The PDK used here is IHP SG13G2 with a modified .lib file: the timing, capacitance and power values were changed, while the .lef, .gds and wire RC files are unchanged. All results below are for the modified .lib, and differ from what the original PDK gives.

$ cat src/rtl/if_prefetch.sv
// Fetch front end: one outstanding imem request feeding a DEPTH-entry first-word-fall-through queue to decode.
// An entry becomes visible the cycle after imem_ack. Requests need queue credit, and decode stall holds the head.
module if_prefetch #(
  parameter int unsigned       ADDR_W   = 32,
  parameter int unsigned       DATA_W   = 32,
  parameter int unsigned       DEPTH    = 4,
  parameter logic [ADDR_W-1:0] RESET_PC = '0,
  parameter int unsigned       STALL_W  = 6
) (
  input  logic               clk,
  input  logic               rst,
  input  logic [STALL_W-1:0] stall,
  input  logic               redirect_valid,
  input  logic [ADDR_W-1:0]  redirect_pc,
  output logic               imem_req,
  output logic [ADDR_W-1:0]  imem_addr,
  input  logic               imem_ack,
  input  logic [DATA_W-1:0]  imem_rdata,
  output logic               id_valid,
  output logic [ADDR_W-1:0]  id_pc,
  output logic [DATA_W-1:0]  id_instr
);

  localparam int unsigned PTR_W = $clog2(DEPTH);
  localparam int unsigned CNT_W = $clog2(DEPTH + 1);

  typedef enum logic [1:0] {ST_IDLE, ST_WAIT, ST_DROP} state_t;

  state_t            state;
  logic [ADDR_W-1:0] fetch_pc;
  logic [ADDR_W-1:0] req_pc;
  logic [CNT_W-1:0]  count;
  logic [PTR_W-1:0]  rd_ptr;
  logic [PTR_W-1:0]  wr_ptr;
  logic [ADDR_W-1:0] q_pc    [DEPTH];
  logic [DATA_W-1:0] q_instr [DEPTH];
  logic              credit;
  logic              push;
  logic              pop;
  logic              unused_bits;

  // The in-flight request reserves a slot, so its response can always be pushed.
  assign credit = ({1'b0, count} + {{CNT_W{1'b0}}, (state != ST_IDLE)}) < (CNT_W + 1)'(DEPTH);

  assign imem_req  = (state == ST_IDLE) & credit & ~stall[0] & ~redirect_valid & ~rst;
  assign imem_addr = fetch_pc;

  assign id_valid  = (count != '0);
  assign id_pc     = q_pc[rd_ptr];
  assign id_instr  = q_instr[rd_ptr];

  assign push = (state == ST_WAIT) & imem_ack & ~redirect_valid;
  assign pop  = id_valid & ~stall[1] & ~redirect_valid;

  assign unused_bits = ^{stall, redirect_pc[1:0]};

  always_ff @(posedge clk) begin
    if (rst) begin
      state    <= ST_IDLE;
      fetch_pc <= RESET_PC;
      req_pc   <= '0;
      count    <= '0;
      rd_ptr   <= '0;
      wr_ptr   <= '0;
      for (int i = 0; i < int'(DEPTH); i++) begin
        q_pc[i]    <= '0;
        q_instr[i] <= '0;
      end
    end else if (redirect_valid) begin
      fetch_pc <= {redirect_pc[ADDR_W-1:2], 2'b00};
      count    <= '0;
      rd_ptr   <= '0;
      wr_ptr   <= '0;
      // An outstanding response must still be swallowed unless it lands this cycle.
      if (state != ST_IDLE) state <= imem_ack ? ST_IDLE : ST_DROP;
    end else begin
      case (state)
        ST_IDLE: begin
          if (imem_req) begin
            req_pc   <= fetch_pc;
            fetch_pc <= fetch_pc + ADDR_W'(4);
            state    <= ST_WAIT;
          end
        end
        ST_WAIT, ST_DROP: begin
          if (imem_ack) state <= ST_IDLE;
        end
        default: state <= ST_IDLE;
      endcase

      if (push) begin
        q_pc[wr_ptr]    <= req_pc;
        q_instr[wr_ptr] <= imem_rdata;
        wr_ptr          <= wr_ptr + PTR_W'(1);
      end
      if (pop) rd_ptr <= rd_ptr + PTR_W'(1);

      if (push && !pop)      count <= count + CNT_W'(1);
      else if (pop && !push) count <= count - CNT_W'(1);
    end
  end

endmodule
$ cat config.mk
export PLATFORM = ihp-sg13g2
export DESIGN_NAME = if_prefetch
export DESIGN_NICKNAME = d
export VERILOG_FILES = /design/src/rtl/if_prefetch.sv
export SDC_FILE = /design/constraint.sdc
export NUM_CORES = 1
export LEC_CHECK = 0
export ABC_AREA = 1
export BUFFER_PORTS_ARGS = -buffer_cell sg13g2_buf_1
export CAP_MARGIN = 20
export CORE_MARGIN = 30
export CORE_UTILIZATION = 50
export DETAILED_ROUTE_END_ITERATION = 10
export LIB_FILES = /design/modified/sg13g2_stdcell_typ_1p20V_25C.lib
export PLACE_DENSITY_LB_ADDON = 0.2
export SLEW_MARGIN = 40
export SYNTH_ARGS = -nofsm -noshare
export SYNTH_HDL_FRONTEND = slang
export SYNTH_SLANG_ARGS = --single-unit
$ cat constraint.sdc
create_clock -name clk -period 3.6 [get_ports clk]
set_input_delay 0.36 -clock clk [delete_from_list [all_inputs] [get_ports clk]]
set_output_delay 0.36 -clock clk [all_outputs]
set_load 0.1 [all_outputs]
$ cat ihp-sg13g2_excerpts/config.mk
# Excerpt of ihp-sg13g2/config.mk
# A value set with ?= is a default, which the design's own settings replace.
export DONT_USE_CELLS += \
sg13g2_lgcp_1 \
sg13g2_sighold \
sg13g2_slgcp_1 \
sg13g2_dfrbp_2
export IO_PLACER_V ?= Metal2
export IO_PLACER_H ?= Metal3
export MIN_ROUTING_LAYER    ?= Metal2
export MAX_ROUTING_LAYER    ?= Metal5
$ cat ihp-sg13g2_excerpts/tech.lef
# Excerpt of ihp-sg13g2/lef/sg13g2_tech.lef
LAYER Metal2
  TYPE ROUTING ;
  DIRECTION VERTICAL ;
  PITCH 0.48 ;
  WIDTH 0.20 ;
END Metal2
LAYER Metal3
  TYPE ROUTING ;
  DIRECTION HORIZONTAL ;
  PITCH 0.42 ;
  WIDTH 0.20 ;
END Metal3
LAYER Metal4
  TYPE ROUTING ;
  DIRECTION VERTICAL ;
  PITCH 0.48 ;
  WIDTH 0.20 ;
END Metal4
LAYER Metal5
  TYPE ROUTING ;
  DIRECTION HORIZONTAL ;
  PITCH 0.42 ;
  WIDTH 0.20 ;
END Metal5
# Excerpt of ihp-sg13g2/lef/sg13g2_stdcell.lef
SITE CoreSite
  CLASS CORE ;
  SIZE 0.48 BY 3.78 ;
END CoreSite
$ cat ihp-sg13g2_excerpts/setRC.tcl
# Excerpt of ihp-sg13g2/setRC.tcl
# Resistance in kohm and capacitance in pF, per um of wire. Final timing uses extracted values instead.
set_layer_rc -layer Metal2 -resistance 2.53519E-03 -capacitance 1.69121E-04
set_layer_rc -layer Metal3 -resistance 1.54329E-03 -capacitance 1.82832E-04
set_layer_rc -layer Metal4 -resistance 6.31424E-04 -capacitance 1.66454E-04
set_layer_rc -layer Metal5 -resistance 6.84051E-04 -capacitance 8.57431E-05
set_wire_rc -signal -resistance 2.07259E-03 -capacitance 1.73072E-04
set_wire_rc -clock -resistance 2.48603E-03 -capacitance 1.44812E-04
$ cat ihp-sg13g2_excerpts/modified/cells.lib
/* modified .lib: these are not the original PDK's values */
/* Excerpt of the modified library that the flow read. It holds, for a selection of cell families,
   the type with the most total area after synthesis of the first run. It also covers part of the
   worst setup path after layout of the first run. Delay tables are given for some arcs of that
   path, cut to the rows and columns near its slews and loads. Further tables are examples, with
   their first few index points only. Other cells, attributes and tables are omitted. */
/* /design/modified/sg13g2_stdcell_typ_1p20V_25C.lib (modified) */
library (sg13g2_stdcell_typ_1p20V_25C) {
  delay_model : table_lookup;
  capacitive_load_unit (1,pf);
  leakage_power_unit : "1pW";
  time_unit : "1ns";
  voltage_unit : "1V";
  nom_voltage : 1.2;
  power_lut_template (POWER_7x7ds1) {
    variable_1 : input_transition_time;
    variable_2 : total_output_net_capacitance;
  }
  lu_table_template (TIMING_DELAY_7x7ds1) {
    variable_1 : input_net_transition;
    variable_2 : total_output_net_capacitance;
  }
  power_lut_template (passive_POWER_7x1ds1) {
    variable_1 : input_transition_time;
  }
  cell (sg13g2_a22oi_1) {
    area : 10.8486;
    cell_leakage_power : 120.813;
    pin (Y) {
      direction : "output";
      function : "!((A1*A2)+(B1*B2))";
      timing () {
        related_pin : "A1";
        timing_sense : negative_unate;
        timing_type : combinational;
        cell_rise (TIMING_DELAY_7x7ds1) {
          index_1 ("0.0186, 0.0966, 0.174");
          index_2 ("0.001, 0.0234, 0.039");
          values ( \
            "0.0562383, 0.192972, 0.286771", \
            "0.0853091, 0.22761, 0.321797", \
            "0.102597, 0.256442, 0.351471" \
          );
        }
      }
      internal_power () {
        related_pin : "B2";
        rise_power (POWER_7x7ds1) {
          index_1 ("0.0186, 0.0966, 0.174");
          index_2 ("0.001, 0.0234, 0.039");
          values ( \
            "0.00169018, 0.00184978, 0.00184208", \
            "0.00151722, 0.00170209, 0.00174155", \
            "0.00155145, 0.00168941, 0.00168384" \
          );
        }
      }
    }
    pin (A1) {
      direction : "input";
      capacitance : 0.00235874;
    }
    pin (A2) {
      direction : "input";
      capacitance : 0.00235272;
    }
    pin (B1) {
      direction : "input";
      capacitance : 0.00230878;
    }
    pin (B2) {
      direction : "input";
      capacitance : 0.0022917;
    }
  }
  cell (sg13g2_buf_1) {
    area : 7.2576;
    cell_leakage_power : 90.4599;
    pin (X) {
      direction : "output";
      function : "A";
      timing () {
        related_pin : "A";
        timing_sense : positive_unate;
        timing_type : combinational;
        cell_rise (TIMING_DELAY_7x7ds1) {
          index_1 ("0.0186, 0.0966, 0.174, 0.3294");
          index_2 ("0.001, 0.0234, 0.039, 0.0648");
          values ( \
            "0.0417488, 0.0968646, 0.133468, 0.193888", \
            "0.0696984, 0.125352, 0.162015, 0.22234", \
            "0.0871819, 0.143454, 0.180048, 0.240474", \
            "0.111643, 0.170271, 0.206796, 0.266949" \
          );
        }
      }
    }
    pin (A) {
      direction : "input";
      capacitance : 0.00185598;
    }
  }
  cell (sg13g2_dfrbpq_1) {
    area : 48.9888;
    cell_leakage_power : 280.784;
    pin (Q) {
      direction : "output";
      function : "IQ";
      timing () {
        related_pin : "CLK";
        timing_sense : non_unate;
        timing_type : rising_edge;
        cell_fall (TIMING_DELAY_7x7ds1) {
          index_1 ("0.0186, 0.0966, 0.174");
          index_2 ("0.039, 0.0648");
          values ( \
            "0.248606, 0.306876", \
            "0.287235, 0.345475", \
            "0.312955, 0.371177" \
          );
        }
      }
    }
    pin (CLK) {
      direction : "input";
      capacitance : 0.0025758;
      internal_power () {
        rise_power (passive_POWER_7x1ds1) {
          index_1 ("0.0186, 0.0966");
          values ( \
            "0.0079537, 0.00767556" \
          );
        }
      }
    }
    pin (D) {
      direction : "input";
      capacitance : 0.00132025;
    }
    pin (RESET_B) {
      direction : "input";
      capacitance : 0.00473059;
    }
    ff (IQ,IQN) {
      clear : "RESET_B'";
      clocked_on : "CLK";
      next_state : "D";
    }
  }
  cell (sg13g2_inv_1) {
    area : 5.4432;
    cell_leakage_power : 63.0032;
    pin (Y) {
      direction : "output";
      function : "!(A)";
      timing () {
        related_pin : "A";
        timing_sense : negative_unate;
        timing_type : combinational;
        cell_rise (TIMING_DELAY_7x7ds1) {
          index_1 ("0.0186, 0.0966, 0.174");
          index_2 ("0.0234, 0.039");
          values ( \
            "0.0611258, 0.0922586", \
            "0.0917129, 0.124086", \
            "0.115942, 0.152091" \
          );
        }
      }
    }
    pin (A) {
      direction : "input";
      capacitance : 0.00283878;
    }
  }
  cell (sg13g2_nand3b_1) {
    area : 12.7008;
    cell_leakage_power : 126.453;
    pin (Y) {
      direction : "output";
      function : "!(!A_N*B*C)";
      timing () {
        related_pin : "A_N";
        timing_sense : positive_unate;
        timing_type : combinational;
        cell_rise (TIMING_DELAY_7x7ds1) {
          index_1 ("0.0186, 0.0966");
          index_2 ("0.001, 0.0234, 0.039");
          values ( \
            "0.0603987, 0.13145, 0.179115", \
            "0.0971817, 0.168929, 0.216755" \
          );
        }
      }
    }
    pin (A_N) {
      direction : "input";
      capacitance : 0.00233369;
    }
    pin (B) {
      direction : "input";
      capacitance : 0.00312174;
    }
    pin (C) {
      direction : "input";
      capacitance : 0.00313933;
    }
  }
  cell (sg13g2_nor2_1) {
    area : 7.2576;
    pin (Y) {
      direction : "output";
      function : "!(A+B)";
      timing () {
        related_pin : "B";
        timing_sense : negative_unate;
        timing_type : combinational;
        cell_fall (TIMING_DELAY_7x7ds1) {
          index_1 ("0.0186, 0.0966");
          index_2 ("0.001, 0.0234");
          values ( \
            "0.0151377, 0.050881", \
            "0.0298056, 0.0826489" \
          );
        }
      }
    }
    pin (A) {
      direction : "input";
      capacitance : 0.00297987;
    }
    pin (B) {
      direction : "input";
      capacitance : 0.00286068;
    }
  }
  cell (sg13g2_nor2b_1) {
    area : 9.072;
    cell_leakage_power : 117.232;
    pin (Y) {
      direction : "output";
      function : "!(A+!B_N)";
      timing () {
        related_pin : "A";
        timing_sense : negative_unate;
        timing_type : combinational;
        cell_fall (TIMING_DELAY_7x7ds1) {
          index_1 ("0.0966, 0.174, 0.3294");
          index_2 ("0.001, 0.0234, 0.039");
          values ( \
            "0.0297246, 0.0826537, 0.108525", \
            "0.0375921, 0.106363, 0.136739", \
            "0.0474439, 0.141829, 0.180979" \
          );
        }
      }
      internal_power () {
        related_pin : "B_N";
        rise_power (POWER_7x7ds1) {
          index_1 ("0.0186, 0.0966");
          index_2 ("0.001, 0.0234, 0.039");
          values ( \
            "0.00327438, 0.0033999, 0.00339094", \
            "0.00319961, 0.00336028, 0.00343058" \
          );
        }
      }
    }
    pin (A) {
      direction : "input";
      capacitance : 0.00286501;
    }
    pin (B_N) {
      direction : "input";
      capacitance : 0.00222061;
    }
  }
  cell (sg13g2_nor3_1) {
    area : 9.072;
    pin (Y) {
      direction : "output";
      function : "!(A+B+C)";
      timing () {
        related_pin : "C";
        timing_sense : negative_unate;
        timing_type : combinational;
        cell_rise (TIMING_DELAY_7x7ds1) {
          index_1 ("0.0186, 0.0966");
          index_2 ("0.001, 0.0234, 0.039");
          values ( \
            "0.0379293, 0.176573, 0.270837", \
            "0.0551503, 0.196871, 0.291504" \
          );
        }
      }
    }
    pin (A) {
      direction : "input";
      capacitance : 0.00295076;
    }
    pin (B) {
      direction : "input";
      capacitance : 0.00296181;
    }
    pin (C) {
      direction : "input";
      capacitance : 0.00284078;
    }
  }
  cell (sg13g2_o21ai_1) {
    area : 9.072;
    cell_leakage_power : 78.5168;
    pin (Y) {
      direction : "output";
      function : "!((A1+A2)*B1)";
      timing () {
        related_pin : "A1";
        timing_sense : negative_unate;
        timing_type : combinational;
        cell_rise (TIMING_DELAY_7x7ds1) {
          index_1 ("0.0186, 0.0966, 0.174");
          index_2 ("0.001, 0.0234");
          values ( \
            "0.0461206, 0.154303", \
            "0.0657903, 0.176662", \
            "0.07858, 0.195798" \
          );
        }
      }
    }
    pin (A1) {
      direction : "input";
      capacitance : 0.00343898;
    }
    pin (A2) {
      direction : "input";
      capacitance : 0.00340741;
    }
    pin (B1) {
      direction : "input";
      capacitance : 0.00327382;
    }
  }
  cell (sg13g2_tiehi) {
    area : 7.2576;
    cell_leakage_power : 60.9694;
    pin (L_HI) {
      direction : "output";
      function : "1";
    }
  }
  cell (sg13g2_xnor2_1) {
    area : 14.5152;
    cell_leakage_power : 223.982;
    pin (Y) {
      direction : "output";
      function : "!(A^B)";
      timing () {
        related_pin : "A";
        timing_sense : non_unate;
        timing_type : combinational;
        cell_rise (TIMING_DELAY_7x7ds1) {
          index_1 ("0.0186, 0.0966, 0.174");
          index_2 ("0.001, 0.0234, 0.039");
          values ( \
            "0.0582038, 0.199464, 0.295691", \
            "0.0876734, 0.233884, 0.330501", \
            "0.105981, 0.263613, 0.361064" \
          );
        }
      }
    }
    pin (A) {
      direction : "input";
      capacitance : 0.00584666;
    }
    pin (B) {
      direction : "input";
      capacitance : 0.00529184;
    }
  }
}
Results with the modified .lib:
# After elaboration in Yosys (flattened, before gate mapping)
# Memories as Yosys holds them, arrays and structs flattened. A register that Yosys moved wholly into a read port is not among the register bits.
# Index checks and enable logic that the tools add are counted.
[word_totals] mem_bits_rw=256 n_memories=2 ff_bits=73
[memory_table] name="q_instr" words=4 word_bits=32 rd=1 rd_clocked_by_memory_dff=1 wr=4 line_no="36" source="logic [DATA_W-1:0] q_instr [DEPTH];"
[memory_table] name="q_pc" words=4 word_bits=32 rd=1 rd_clocked_by_memory_dff=1 wr=4 line_no="35" source="logic [ADDR_W-1:0] q_pc [DEPTH];"
[classes] addsub=6 eq_ne=5 n_lt_le_gt_ge=1 reduce_logical=18 muxes=27 n_bitwise=12
[ops] op="two-way mux 32 bit" count=5
[ops] op="OR reduction 32 bit" count=2
[ops] op="adder 32 x 3 -> 32 bit, second input constant" count=1
[ops] op="two-way mux 2 bit" count=11
[ops] op="bitwise AND 1 bit" count=8
[ops] op="two-way mux 1 bit" count=8
[ops] op="nonzero test 2 bit" count=4
[ops] op="two-way mux 3 bit" count=2
[ops] op="inequality test 3 bit, second input constant" count=2
[ops] op="AND reduction 3 bit" count=2
[ops] op="adder 2 x 1 -> 2 bit, second input constant" count=2
[ops] op="adder 3 x 1 -> 4 bit" count=1
[ops] op="less-than comparator 4 x 3 -> 1 bit, second input constant" count=1
[ops] op="inverter 1 bit" count=4
[ops] op="case mux 2 bit (2 select lines)" count=1
[ops] op="AND reduction 2 bit" count=2
[ops] op="OR reduction 2 bit" count=2
[ops] op="adder 3 x 1 -> 3 bit, second input constant" count=1
[ops] op="nonzero test 3 bit" count=1
[ops] op="subtractor 3 x 1 -> 3 bit, second input constant" count=1
[ops] op="== test 2 x 1 -> 1 bit, second input constant" count=1
[ops] op="== test 2 bit, second input constant" count=1
[ops] op="logical AND 1 bit" count=2
[ops] op="zero test 1 bit" count=2
[ops] op="2 further kinds" count=2

# Longest topological paths before layout
# Gate-level depths: netlist of the first run.
[depth] ltp_word=10 mapped_depth=21

# Least setup slack after synthesis of the first run
# OpenSTA, ideal clock, no wires.
[synth_timing] kind="reg2reg" from="register fetch_pc[3] (netlist: imem_addr[3])" to="register fetch_pc[29] (netlist: imem_addr[29])" slack_ns=1.742 t_required_ns=3.480 n_path_buf=0 stages_incl_launch_ff=21 setup_time_ns=0.120 t_arrival_ns=1.738 path_cell_list="dfrbpq_1 -> nand2_2 -> nor4_2 -> inv_2 -> nor4_2 -> inv_2 -> nor4_2 -> inv_1 -> nor4_2 -> inv_2 -> nor4_2 -> inv_2 -> nor4_2 -> inv_2 -> nor4_2 -> inv_2 -> nor3_2 -> nor2_1 -> nor3_1 -> nor2b_1 -> nor2_1"
[synth_via] elab_chain_cells=4
[synth_lines] element="start: declaration" line_no="30" source="logic [ADDR_W-1:0] fetch_pc;"
[synth_lines] element="start signal: assignment" line_no="70" source="fetch_pc <= {redirect_pc[ADDR_W-1:2], 2'b00};"
[synth_lines] element="start signal: assignment" line_no="81" source="fetch_pc <= fetch_pc + ADDR_W'(4);"
[synth_lines] element="adder 32 x 3 -> 32 bit" line_no="81"
[synth_lines] element="two-way mux 32 bit" line_no="79" source="if (imem_req) begin"
[synth_lines] element="two-way mux 32 bit" line_no="77" source="case (state)"
[synth_lines] element="two-way mux 32 bit" line_no="69" source="end else if (redirect_valid) begin"
# Every way passes these cells. The select of a mux whose other input is x is not followed.
# A chain may end at the register's enable or synchronous reset.

# Use of the excerpt's cells after synthesis of the first run
[synth_cell_usage] cell_type="dfrbpq_1" count=319 area_um2=15627.4
[synth_cell_usage] cell_type="a22oi_1" count=261 area_um2=2831.5
[synth_cell_usage] cell_type="nor2b_1" count=277 area_um2=2512.9
[synth_cell_usage] cell_type="inv_1" count=312 area_um2=1698.3
[synth_cell_usage] cell_type="nor3_1" count=165 area_um2=1496.9
[synth_cell_usage] cell_type="nor2_1" count=153 area_um2=1110.4
[synth_cell_usage] cell_type="buf_1" count=130 area_um2=943.5
[synth_cell_usage] cell_type="o21ai_1" count=33 area_um2=299.4
[synth_cell_usage] cell_type="xnor2_1" count=3 area_um2=43.5
[synth_cell_usage] cell_type="nand3b_1" count=3 area_um2=38.1
[synth_cell_usage] cell_type="tiehi" count=1 area_um2=7.3
[synth_cell_usage] cell_type="other types (13)" count=93 area_um2=1030.6
[synth_cell_usage] cell_type="total" count=1750 area_um2=27639.8

# Cell delays on the worst setup path of the routed design of the first run
# Loads are pin plus wire capacitance. Wire resistance can move a delay away from a plain table lookup.
[layout_launch] kind="reg2out" launch_clk_at_ns=0.2338
[layout_arcs] cell_type="dfrbpq_1" pins="CLK to Q" edge_in_out="rise to fall" input_wire_delay_ns=0.0000 in_slew_ns=0.0196 fanout=6 output_load_pF=0.0419 cell_delay_ns=0.2548 t_out_ns=0.4886
[layout_arcs] cell_type="inv_1" pins="A to Y" edge_in_out="fall to rise" input_wire_delay_ns=0.0011 in_slew_ns=0.1362 fanout=6 output_load_pF=0.0241 cell_delay_ns=0.1055 t_out_ns=0.5952
[layout_arcs] cell_type="buf_1" pins="A to X" edge_in_out="rise to rise" input_wire_delay_ns=0.0002 in_slew_ns=0.0856 fanout=8 output_load_pF=0.0404 cell_delay_ns=0.1606 t_out_ns=0.7560
[layout_arcs] cell_type="buf_1" pins="A to X" edge_in_out="rise to rise" input_wire_delay_ns=0.0010 in_slew_ns=0.1426 fanout=8 output_load_pF=0.0360 cell_delay_ns=0.1655 t_out_ns=0.9225
[layout_arcs] cell_type="buf_1" pins="A to X" edge_in_out="rise to rise" input_wire_delay_ns=0.0006 in_slew_ns=0.1282 fanout=7 output_load_pF=0.0408 cell_delay_ns=0.1731 t_out_ns=1.0962
[layout_arcs] cell_type="buf_1" pins="A to X" edge_in_out="rise to rise" input_wire_delay_ns=0.0004 in_slew_ns=0.1440 fanout=7 output_load_pF=0.0327 cell_delay_ns=0.1581 t_out_ns=1.2548
[layout_arcs] cell_type="buf_1" pins="A to X" edge_in_out="rise to rise" input_wire_delay_ns=0.0005 in_slew_ns=0.1172 fanout=7 output_load_pF=0.0322 cell_delay_ns=0.1506 t_out_ns=1.4059
[layout_arcs] cell_type="nor2b_1" pins="A to Y" edge_in_out="rise to fall" input_wire_delay_ns=0.0003 in_slew_ns=0.1154 fanout=1 output_load_pF=0.0032 cell_delay_ns=0.0372 t_out_ns=1.4435
[layout_arcs] cell_type="nor3_1" pins="C to Y" edge_in_out="fall to rise" input_wire_delay_ns=0.0000 in_slew_ns=0.0243 fanout=1 output_load_pF=0.0070 cell_delay_ns=0.0761 t_out_ns=1.5196
[layout_arcs] cell_type="nor2_1" pins="B to Y" edge_in_out="rise to fall" input_wire_delay_ns=0.0001 in_slew_ns=0.0869 fanout=1 output_load_pF=0.0093 cell_delay_ns=0.0467 t_out_ns=1.5664
[layout_arcs] cell_type="buf_1" pins="A to X" edge_in_out="fall to fall" input_wire_delay_ns=0.0002 in_slew_ns=0.0327 fanout=1 output_load_pF=0.1030 cell_delay_ns=0.2432 t_out_ns=1.8098
[layout_path_end] t_arrival_ns=1.8117 t_required_ns=3.2400 slack_ns=1.4283

Results with the modified .lib:
==> summary.txt, run 1 <==
Clocking
  • Inserted Clock Buffers: 49
  • Clock transition at path regs: 20 ps
  • Clock sink total: 319
  • CTS tree: built
  • H-tree depth: 3
  • Clock Latency Late Sink: 240 ps
  • CTS max path bufs: 3
  • Root Buffer: buf_8
  • Hold buffers post-CTS: 0
  • Cts repair resizes: 0
  • Setup bufs post-CTS: 0

Timing
  • Setup WS post-layout: 1430 ps
  • Final count of pins violating max slew: 0
  • Setup repair after global routing missed its margin: no
  • Period Utilization, post-route: 0.603
  • Final setup viols: 0
  • Setup TNS Final: 0 ps
  • Slew @ Worst Pin: 447 ps
  • Final hold violation count: 0
  • Setup Skew: 5.09 ps
  • Fin crit period: 2170 ps
  • Fmax: 0.460 GHz
  • Hold slack final: 288 ps
  • Max-fanout violation count: 0
  • Rel. slew slack: 0.822

Critical path
  • Worst path slowest cell: dfrbpq_1
  • Largest delay share family, worst path: buffers and inverters
  • Critical path required time: 3240 ps
  • Worst path bufs/invs: 7
  • Worst path cell trace: inv_1, buf_1, buf_1, buf_1, buf_1, buf_1, nor2b_1, nor3_1, nor2_1, buf_1
  • CP max FO: 8
  • CP endpoint kind: output pin
  • Critical path type: reg2out
  • Crit path DAT: 1810 ps
  • CP Launch Type: flip-flop
  • Reg2Reg Launch Point: state[0]
  • CP most frequent cell: buf_1
  • Max stage delay on crit path: 250 ps

Route
  • DR DRC count: 0
  • Highest Signal Layer: Metal5
  • Starting DRT DRC Count: 604
  • DR WL/cell: 24.5 um
  • Antenna Nets Post-Route: 0
  • Routed wl Metal4: 1410 um
  • WL Metal3: 26,800 um
  • Metal2 wire length: 28,600 um
  • DR pass1 iterations: 5
  • Final WL: 56,900 um
  • Vias: 12.7k
  • DR vias/cell: 5.49

Synthesis
  • Ys Warns: 1
  • Seq/Total Area, Yosys: 0.565
  • Synth Register Bits: 319
  • Synthesized area: 0.0276 mm2
  • Syn avg cell area: 15.8 um2
  • Synth unique cells: 24
  • Gate Count Post-Synth: 1,750

Run
  • Max-Cap Viols: 0

Finish
  • Area Growth Syn to Fin: 21.0%
  • N_diodes: 0
  • Design area: 0.0335 mm2
  • Commonest non-fill, non-tap cell in the layout: buf_1
  • Proportion of layout cells with a drive suffix above 1: 0.0293
  • Nets: 2,396
  • Non-Filler Instances: 2,321
  • Final Core Density: 0.608
  • Commonest non-fill, non-tap cells in the layout: buf_1 (330), dfrbpq_1 (319), tiehi (319)

Global route
  • Total congestion overflow: 0
  • Vias in the first global route: 13.4k
  • Largest net degree at the start of global routing: 9
  • Initial antenna violation count: 0
  • GR Util All Layers: 0.0848
  • First-pass GRT wire length: 88,500 um

Placement
  • Placed cell area: 0.0314 mm2
  • Final GP Congestion: 0.537
  • Number of port buffers: 161
  • Hpwl dp: 45,000 um
  • DP Worst Slack: 1430 ps
  • Placed Cells: 2,271

Min path
  • Worst Hold Class: reg2reg
  • Hold Startpoint: rd_ptr[1]

Pwr
  • Overall power: 5.87 mW
  • Static Leak: 1450 nW
  • PwrDens: 175 mW/mm2
  • Maximum vdd drop: 2.60 mV

Die
  • Core area: 0.0550 mm2
  • Full die area: 0.0871 mm2
  • IO Pins: 172
  • Die Wd: 295 um
  • Die height: 295 um
  • Well Taps: 0
  • Starting density of the core: 0.503
  • Row count: 62

Outcome
  • Status: complete, no violations
## layer usage
| layer | global-route usage | vias to the layer above |
|---|---|---|
| Metal4 | 0.00179 | 2 |
| Metal3 | 0.145 | 211 |
| Metal5 | 0 | - |
| Metal2 | 0.198 | 5694 |
| Metal1 | - | 6839 |
## synthesized netlist by cell type, drive strengths merged
cell type  count  area share
nor3         167       0.055
nor2         155       0.041
a21o           2     0.00092
a21oi         52       0.017
a22oi        261        0.10
tiehi          1     0.00026
nand4          1     0.00039
nand3b         3      0.0014
xnor2          3      0.0016
nand2          3     0.00092
inv          318       0.063
a221oi        15      0.0079
nor4           7      0.0055
o21ai         33       0.011
dfrbpq       319        0.57
nand3          1     0.00033
nor2b        278       0.091
tielo          1     0.00026
buf          130       0.034
## power breakdown
part / switching (mW) / internal (mW)
Clock: 0.910 / 1.15
Sequential: 0.0253 / 3.50
Combinational: 0.237 / 0.0433
## path summary, 6_finish.rpt
check                              endpoint  cells past startpoint  slack (ps)
worst max register to register  q_pc[2][25]                     10        1720
worst min-delay path              flip-flop                      1         290
worst max-delay path            id_instr[4]                     10        1430
worst min register to register    flip-flop                      1         290
## kinds of logic after synthesis
family | count (synthesis) | share of synthesized area
buf+inv | 448 | 0.0972
other cells | 2 | 0.000525
xor+xnor | 3 | 0.00158
flops | 319 | 0.565
simple gates | 615 | 0.196
compound gates | 363 | 0.139
## registers in the layout (all words and copies together) (netlist names), named ones only
register / cells
req_pc: 30
q_pc: 120
q_instr: 128
imem_addr: 30
count: 3
rd_ptr: 2
wr_ptr: 2
state: 2
## area by class of cell
cell class              instances  area, um2
inverters                     318       1740
fillers                      2902      21500
repair buffers                330       2400
clock buffers                  49       2030
flip-flops and latches        319      15600
clock inverters                 1       5.44
multi-input cells             981       9320
tie cells                     323       2340
(Power assumes the default switching activity.)
==> run 2: changes to the inputs <==
Clock period 3.6 ns to 1.98 ns, I/O delays scaled along.
Results with the modified .lib:
==> run 2 against run 1 <==
Wire length is 0.34% higher; sequential share of layout area decreased by 0.23 points; global-route usage is essentially flat; first-iteration DRC count shrank 9.8%; final cell count increased by 0.78%; non-clock buffer count up 18; critical path depth up 11.
==> summary.txt, run 2 (synthesis results as in run 1) <==
Clocking
  • H-tree depth: 3 (unchanged)
  • Root Buffer: buf_8
  • Hold buffers post-CTS: 0 (unchanged)
  • Inserted Clock Buffers: 49 (unchanged)
  • Clock sink total: 319 (unchanged)
  • CTS tree: built
  • CTS max path bufs: 3 (unchanged)
  • Clock Latency Late Sink: 230 ps (about the same)
  • Clock transition at path regs: 20 ps (about the same)

Timing
  • Setup repair after global routing missed its margin: no
  • Fin crit period: 1770 ps
  • Final setup viols: 0 (unchanged)
  • Rel. slew slack: 0.834 (+0.0124)
  • Final count of pins violating max slew: 0 (unchanged)
  • Max-fanout violation count: 0 (unchanged)
  • Period Utilization, post-route: 0.893
  • Final hold violation count: 0 (unchanged)
  • Slew @ Worst Pin: 416 ps (-31.1 ps)
  • Setup Skew: 6.78 ps (+1.68 ps)
  • Setup TNS Final: 0 ps (unchanged)
  • Fmax: 0.565 GHz

Die
  • Full die area: 0.0871 mm2 (unchanged)
  • Die Wd: 295 um (unchanged)
  • IO Pins: 172 (unchanged)
  • Starting density of the core: 0.503 (unchanged)
  • Die height: 295 um (unchanged)
  • Well Taps: 0 (unchanged)
  • Row count: 62 (unchanged)
  • Core area: 0.0550 mm2 (unchanged)

Outcome
  • Status: complete, no violations

Critical path
  • Worst path cell trace: nand2_2, nor4_2, inv_2, nor4_2, inv_2, nor4_2, inv_1, nor4_2, inv_2, nor4_2, inv_2, nor4_2, inv_2, nor4_2, inv_2, nor3_2, nor2b_1, nor2b_2, nor2_1, nor2b_1, nor2b_1
  • Crit path DAT: 1880 ps (+70 ps)
  • CP Launch Type: flip-flop
  • Largest delay share family, worst path: simple AND/OR/NAND/NOR gates
  • CP most frequent cell: nor4_2
  • Worst path slowest cell: dfrbpq_1
  • CP max FO: 5 (-3)
  • Worst path bufs/invs: 7 (unchanged)
  • CP endpoint kind: flip-flop
  • Critical path type: reg2reg
  • Critical path required time: 2100 ps (-1140 ps)
  • Max stage delay on crit path: 220 ps (-30 ps)

Pwr
  • Static Leak: 1440 nW (-1.1%)
  • PwrDens: 317 mW/mm2 (+81%)
  • Maximum vdd drop: 9.33 mV (+260%)

Global route
  • Largest net degree at the start of global routing: 9 (unchanged)
  • GR Util All Layers: 0.0850 (+0.000198)
  • First-pass GRT wire length: 88,600 um (+0.19%)
  • Initial antenna violation count: 0 (unchanged)
  • Total congestion overflow: 0 (unchanged)
  • Vias in the first global route: 13.5k (+0.60%)

Finish
  • FILL cells: 2,930 (+0.96%)
  • Final Core Density: 0.611 (+0.00313)
  • Nets: 2,414 (+0.75%)
  • Max reg flops: 128 (unchanged)
  • Reg with most FFs: q_instr
  • Proportion of layout cells with a drive suffix above 1: 0.0389 (+0.00961)
  • Commonest non-fill, non-tap cell in the layout: buf_1
  • Area Growth Syn to Fin: 21.6%
  • N_diodes: 0 (unchanged)
  • Commonest non-fill, non-tap cells in the layout: buf_1 (326), tiehi (319), dfrbpq_1 (318)
  • Largest regs: q_instr x128, q_pc x120

Route
  • DR pass1 iterations: 5 (unchanged)
  • DR vias/cell: 5.48 (-0.16%)
  • Final WL: 57,100 um (+0.34%)
  • Starting DRT DRC Count: 545 (-9.8%)
  • DR WL/cell: 24.4 um (-0.43%)
  • Vias: 12.8k (+0.61%)
  • Antenna Nets Post-Route: 0 (unchanged)
  • DR DRC count: 0 (unchanged)

Min path
  • Worst Hold Class: in2reg

Placement
  • Number of port buffers: 161 (unchanged)
  • Hpwl dp: 45,000 um (+0.14%)
  • Final GP Congestion: 0.541 (+0.73%)

Run
  • Max-Cap Viols: 0 (unchanged)
==> run 2: cell count changes in the layout (fill, tap and decap cells not counted), sizes merged <==
cell  delta
buf     +18
==> run 2: final timing paths <==
kind	startpoint	end	slack [ps]	cells past startpoint
worst min-delay path	redirect_pc[2]	imem_addr[2]	150	3
worst max register to register	imem_addr[2]	imem_addr[31]	210	21
worst min register to register	rd_ptr[0]	rd_ptr[0]	290	2
worst max-delay path	imem_addr[2]	imem_addr[31]	210	21
==> run 2: metal layers <==
metal	vias to the layer above	wire length, um	track usage
Metal2	5732	28800	0.199
Metal5	-	0	0
Metal3	218	27000	0.146
Metal1	6874	-	-
Metal4	0	1280	0.000645
==> run 2: metrics by stage <==
step	worst slack, ps	cells	instance area, um2	hold slack [ps]	power (mW)
after detailed placement	196	2287	31600	290	6.95
final	212	2339	33600	150	10.7
after CTS	177	2337	33600	124	10.7
after global placement	285	2287	31600	286	6.94
after floorplan	122	2071	30000	257	6.80
after global routing	3.42	2339	33600	126	11.0
==> run 2: worst min-delay path, cell delays in order <==
cell	delay [ps]
buf_1	50
o21ai_1	70
nor3_1	30
==> run 2: timing repair <==
action	CTS	global route
setup endpoints to repair	0	2
setup buffers	0	2
gates resized for setup	0	1
==> run 2: report_power, final <==
group	internal, mW	switching [mW]
Combinational	0.0805	0.433
Clock	2.09	1.65
Sequential	6.36	0.0451
Total	8.54	2.12
==> run 2: area by class of cell <==
| class | instances | area (um2) | share of cell area |
|---|---|---|---|
| Sequential cell | 319 | 15600 | 0.465 |
| Multi-Input combinational cell | 981 | 9320 | 0.277 |
| Timing Repair Buffer | 348 | 2570 | 0.0763 |
| Tie cell | 323 | 2340 | 0.0697 |
| Clock buffer | 49 | 2030 | 0.0603 |
| Inverter | 318 | 1740 | 0.0518 |
| Clock inverter | 1 | 5.44 | 0.000162 |
==> run 3: changes to the inputs <==
Settings changed: MAX_ROUTING_LAYER from default to Metal4.
Clock period 1.98 ns to 1.7 ns, I/O delays scaled along.
Results with the modified .lib:
==> run 3 against run 2 <==
The flow now finishes with violations (negative setup slack); combinational power rose by 18%; utilization up 0.81 points; clock power grew 17%; clock skew down 0.89 ps; register-to-register slack worse by 270 ps; non-clock buffer count up 50; sequential share of layout area fell by 0.58 points; power grew 17%; critical path type unchanged; critical endpoint is now imem_addr[6]; largest power group unchanged.
==> summary.txt, run 3 (synthesis results as in run 1) <==
Clocking
  • Clock Latency Late Sink: 240 ps (about the same)
  • Inserted Clock Buffers: 49 (unchanged)
  • H-tree depth: 3 (unchanged)
  • Clock sink total: 319 (unchanged)
  • Clock transition at path regs: 20 ps (about the same)
  • CTS max path bufs: 3 (unchanged)
  • CTS tree: built
  • Root Buffer: buf_8

Route
  • Routed wl Metal4: 1460 um (+14%)
  • DR WL/cell: 24.2 um (-0.84%)
  • DR pass1 iterations: 5 (unchanged)
  • DR vias/cell: 5.48 (about the same)
  • Final WL: 57,800 um (+1.3%)
  • Antenna Nets Post-Route: 0 (unchanged)
  • Starting DRT DRC Count: 565 (+3.7%)
  • Metal2 wire length: 29,800 um (+3.4%)
  • Vias: 13.1k (+2.1%)
  • WL Metal3: 26,600 um (-1.6%)
  • DR DRC count: 0 (unchanged)

Die
  • IO Pins: 172 (unchanged)
  • Die height: 295 um (unchanged)
  • Starting density of the core: 0.503 (unchanged)
  • Well Taps: 0 (unchanged)
  • Core area: 0.0550 mm2 (unchanged)
  • Die Wd: 295 um (unchanged)
  • Full die area: 0.0871 mm2 (unchanged)
  • Row count: 62 (unchanged)

Timing
  • Setup WS post-layout: -62.6 ps (-274 ps)
  • Max-fanout violation count: 0 (unchanged)
  • Slew @ Worst Pin: 377 ps (-39.1 ps)
  • Setup repair after global routing missed its margin: yes
  • Period Utilization, post-route: 1.04 (+0.144)
  • Setup TNS Final: -62.6 ps (-62.6 ps)
  • Rel. slew slack: 0.850 (+0.0156)
  • Fmax: 0.567 GHz (+0.33%)
  • Final hold violation count: 0 (unchanged)
  • Final setup viols: 1 (+1)
  • Setup Skew: 5.88 ps (-0.893 ps)
  • Fin crit period: 1760 ps (-5.81 ps)
  • Final count of pins violating max slew: 0 (unchanged)

Pwr
  • Static Leak: 1420 nW (-1.6%)
  • Overall power: 12.4 mW (+17%)
  • PwrDens: 365 mW/mm2 (+15%)
  • Maximum vdd drop: 7.64 mV (-18%)

Critical path
  • CP max FO: 4 (-1)
  • Crit path DAT: 1870 ps (about the same)
  • Reg2Reg Launch Point: imem_addr[2]
  • FF-to-FF End: imem_addr[6]
  • Critical path type: reg2reg
  • First element of the critical path: imem_addr[2]
  • CP Launch Type: flip-flop
  • FF-to-FF path depth: 25 (+19%)
  • CP endpoint kind: flip-flop
  • Critical path required time: 1810 ps (-290 ps)
  • Flop-to-flop setup slack: -60 ps (-270 ps)

Finish
  • Commonest non-fill, non-tap cell in the layout: buf_1
  • Proportion of layout cells with a drive suffix above 1: 0.0557 (+0.0168)
  • Area Growth Syn to Fin: 23.3%
  • N_diodes: 0 (unchanged)
  • Design area: 0.0341 mm2 (+1.3%)
  • Final Core Density: 0.620 (+0.00808)
  • Largest regs: q_instr x128, q_pc x120
  • Commonest non-fill, non-tap cells in the layout: buf_1 (342), tiehi (319), dfrbpq_1 (314)
  • Nets: 2,464 (+2.1%)
  • Reg with most FFs: q_instr
  • Max reg flops: 128 (unchanged)

Global route
  • First-pass GRT wire length: 88,900 um (+0.32%)
  • Largest net degree at the start of global routing: 9 (unchanged)
  • Total congestion overflow: 0 (unchanged)
  • Vias in the first global route: 13.6k (+0.68%)
  • Initial antenna violation count: 0 (unchanged)
  • GR Util All Layers: 0.118 (+0.0333)

Placement
  • Placed cell area: 0.0318 mm2 (+0.60%)
  • DP Worst Slack: 85.4 ps (-110 ps)
  • Final GP Congestion: 0.665 (+23%)
  • Number of port buffers: 161 (unchanged)
  • Hpwl dp: 45,100 um (+0.17%)

Min path
  • Hold Startpoint: rst
  • Hold-critical path depth: 4 (+1)
  • Worst Hold Path EP: count[2]
  • Worst Hold Class: in2reg

Run
  • Max-Cap Viols: 0 (unchanged)

Outcome
  • Status: complete, but fails checks
  • Failing checks: negative setup slack
==> run 3: changes by cell type in the layout (fill, tap and decap cells not counted), sizes merged <==
cell / previous run / this run
buf: 397 / 447
==> run 3: stage by stage <==
step,instances,hold slack [ps]
detailed placement,2304,290
CTS,2354,84.5
floorplan,2071,257
finish,2389,107
global placement,2304,283
global route,2389,98.2
==> run 3: how the worst max path moves through the flow <==
| stage | endpoint | slack [ps] | cells after the start |
|---|---|---|---|
| floorplan | imem_addr[29] | 0.3 | 18 |
| global placement | imem_addr[31] | 110 | 21 |
| detailed placement | imem_addr[31] | 90 | 21 |
| CTS | imem_addr[31] | 50 | 21 |
| global route | imem_addr[6] | -200 | 25 |
| finish | imem_addr[6] | -60 | 25 |
==> run 3: cell type report <==
class / instances / area [um2]
Tie cell: 323 / 2340
Timing Repair Buffer: 398 / 2990
Inverter: 318 / 1750
Clock inverter: 1 / 5.44
Sequential cell: 319 / 15600
Multi-Input combinational cell: 981 / 9330
Fill cell: 2887 / 20900
Clock buffer: 49 / 2030
==> run 3: critical path, stage by stage, from the launching register on <==
cell and delay, ps:
dfrbpq_2 200, nand2_2 70, nor4_2 120, inv_2 60
buf_1 60, buf_1 50, buf_1 60, buf_1 60
buf_1 50, buf_1 50, buf_1 50, buf_1 50
buf_1 50, buf_1 60, buf_1 50, buf_1 60
buf_1 60, buf_1 60, buf_1 50, buf_1 50
buf_1 60, buf_1 60, buf_1 50, buf_1 50
nand3b_1 50, a21oi_1 60
==> run 3: power by group <==
group / total (mW) / internal [mW] / switching, mW
Clock: 4.37 / 2.44 / 1.93
Combinational: 0.607 / 0.0980 / 0.509
Sequential: 7.47 / 7.41 / 0.0508
Total: 12.4 / 9.95 / 2.49
==> run 3: routing by layer <==
metal / share of wire / vias to the layer above / GRT usage
Metal1: - / 6977 / -
Metal4: 0.025 / 0 / 0.00169
Metal2: 0.51 / 5873 / 0.203
Metal3: 0.46 / 249 / 0.144
Metal5: 0 / - / -
==> run 3: timing repair <==
item                       4_1_cts  5_1_grt
setup buffers                    0       35
setup endpoints to repair        0       15
gates resized for setup          0        6
hold buffers                     0        0
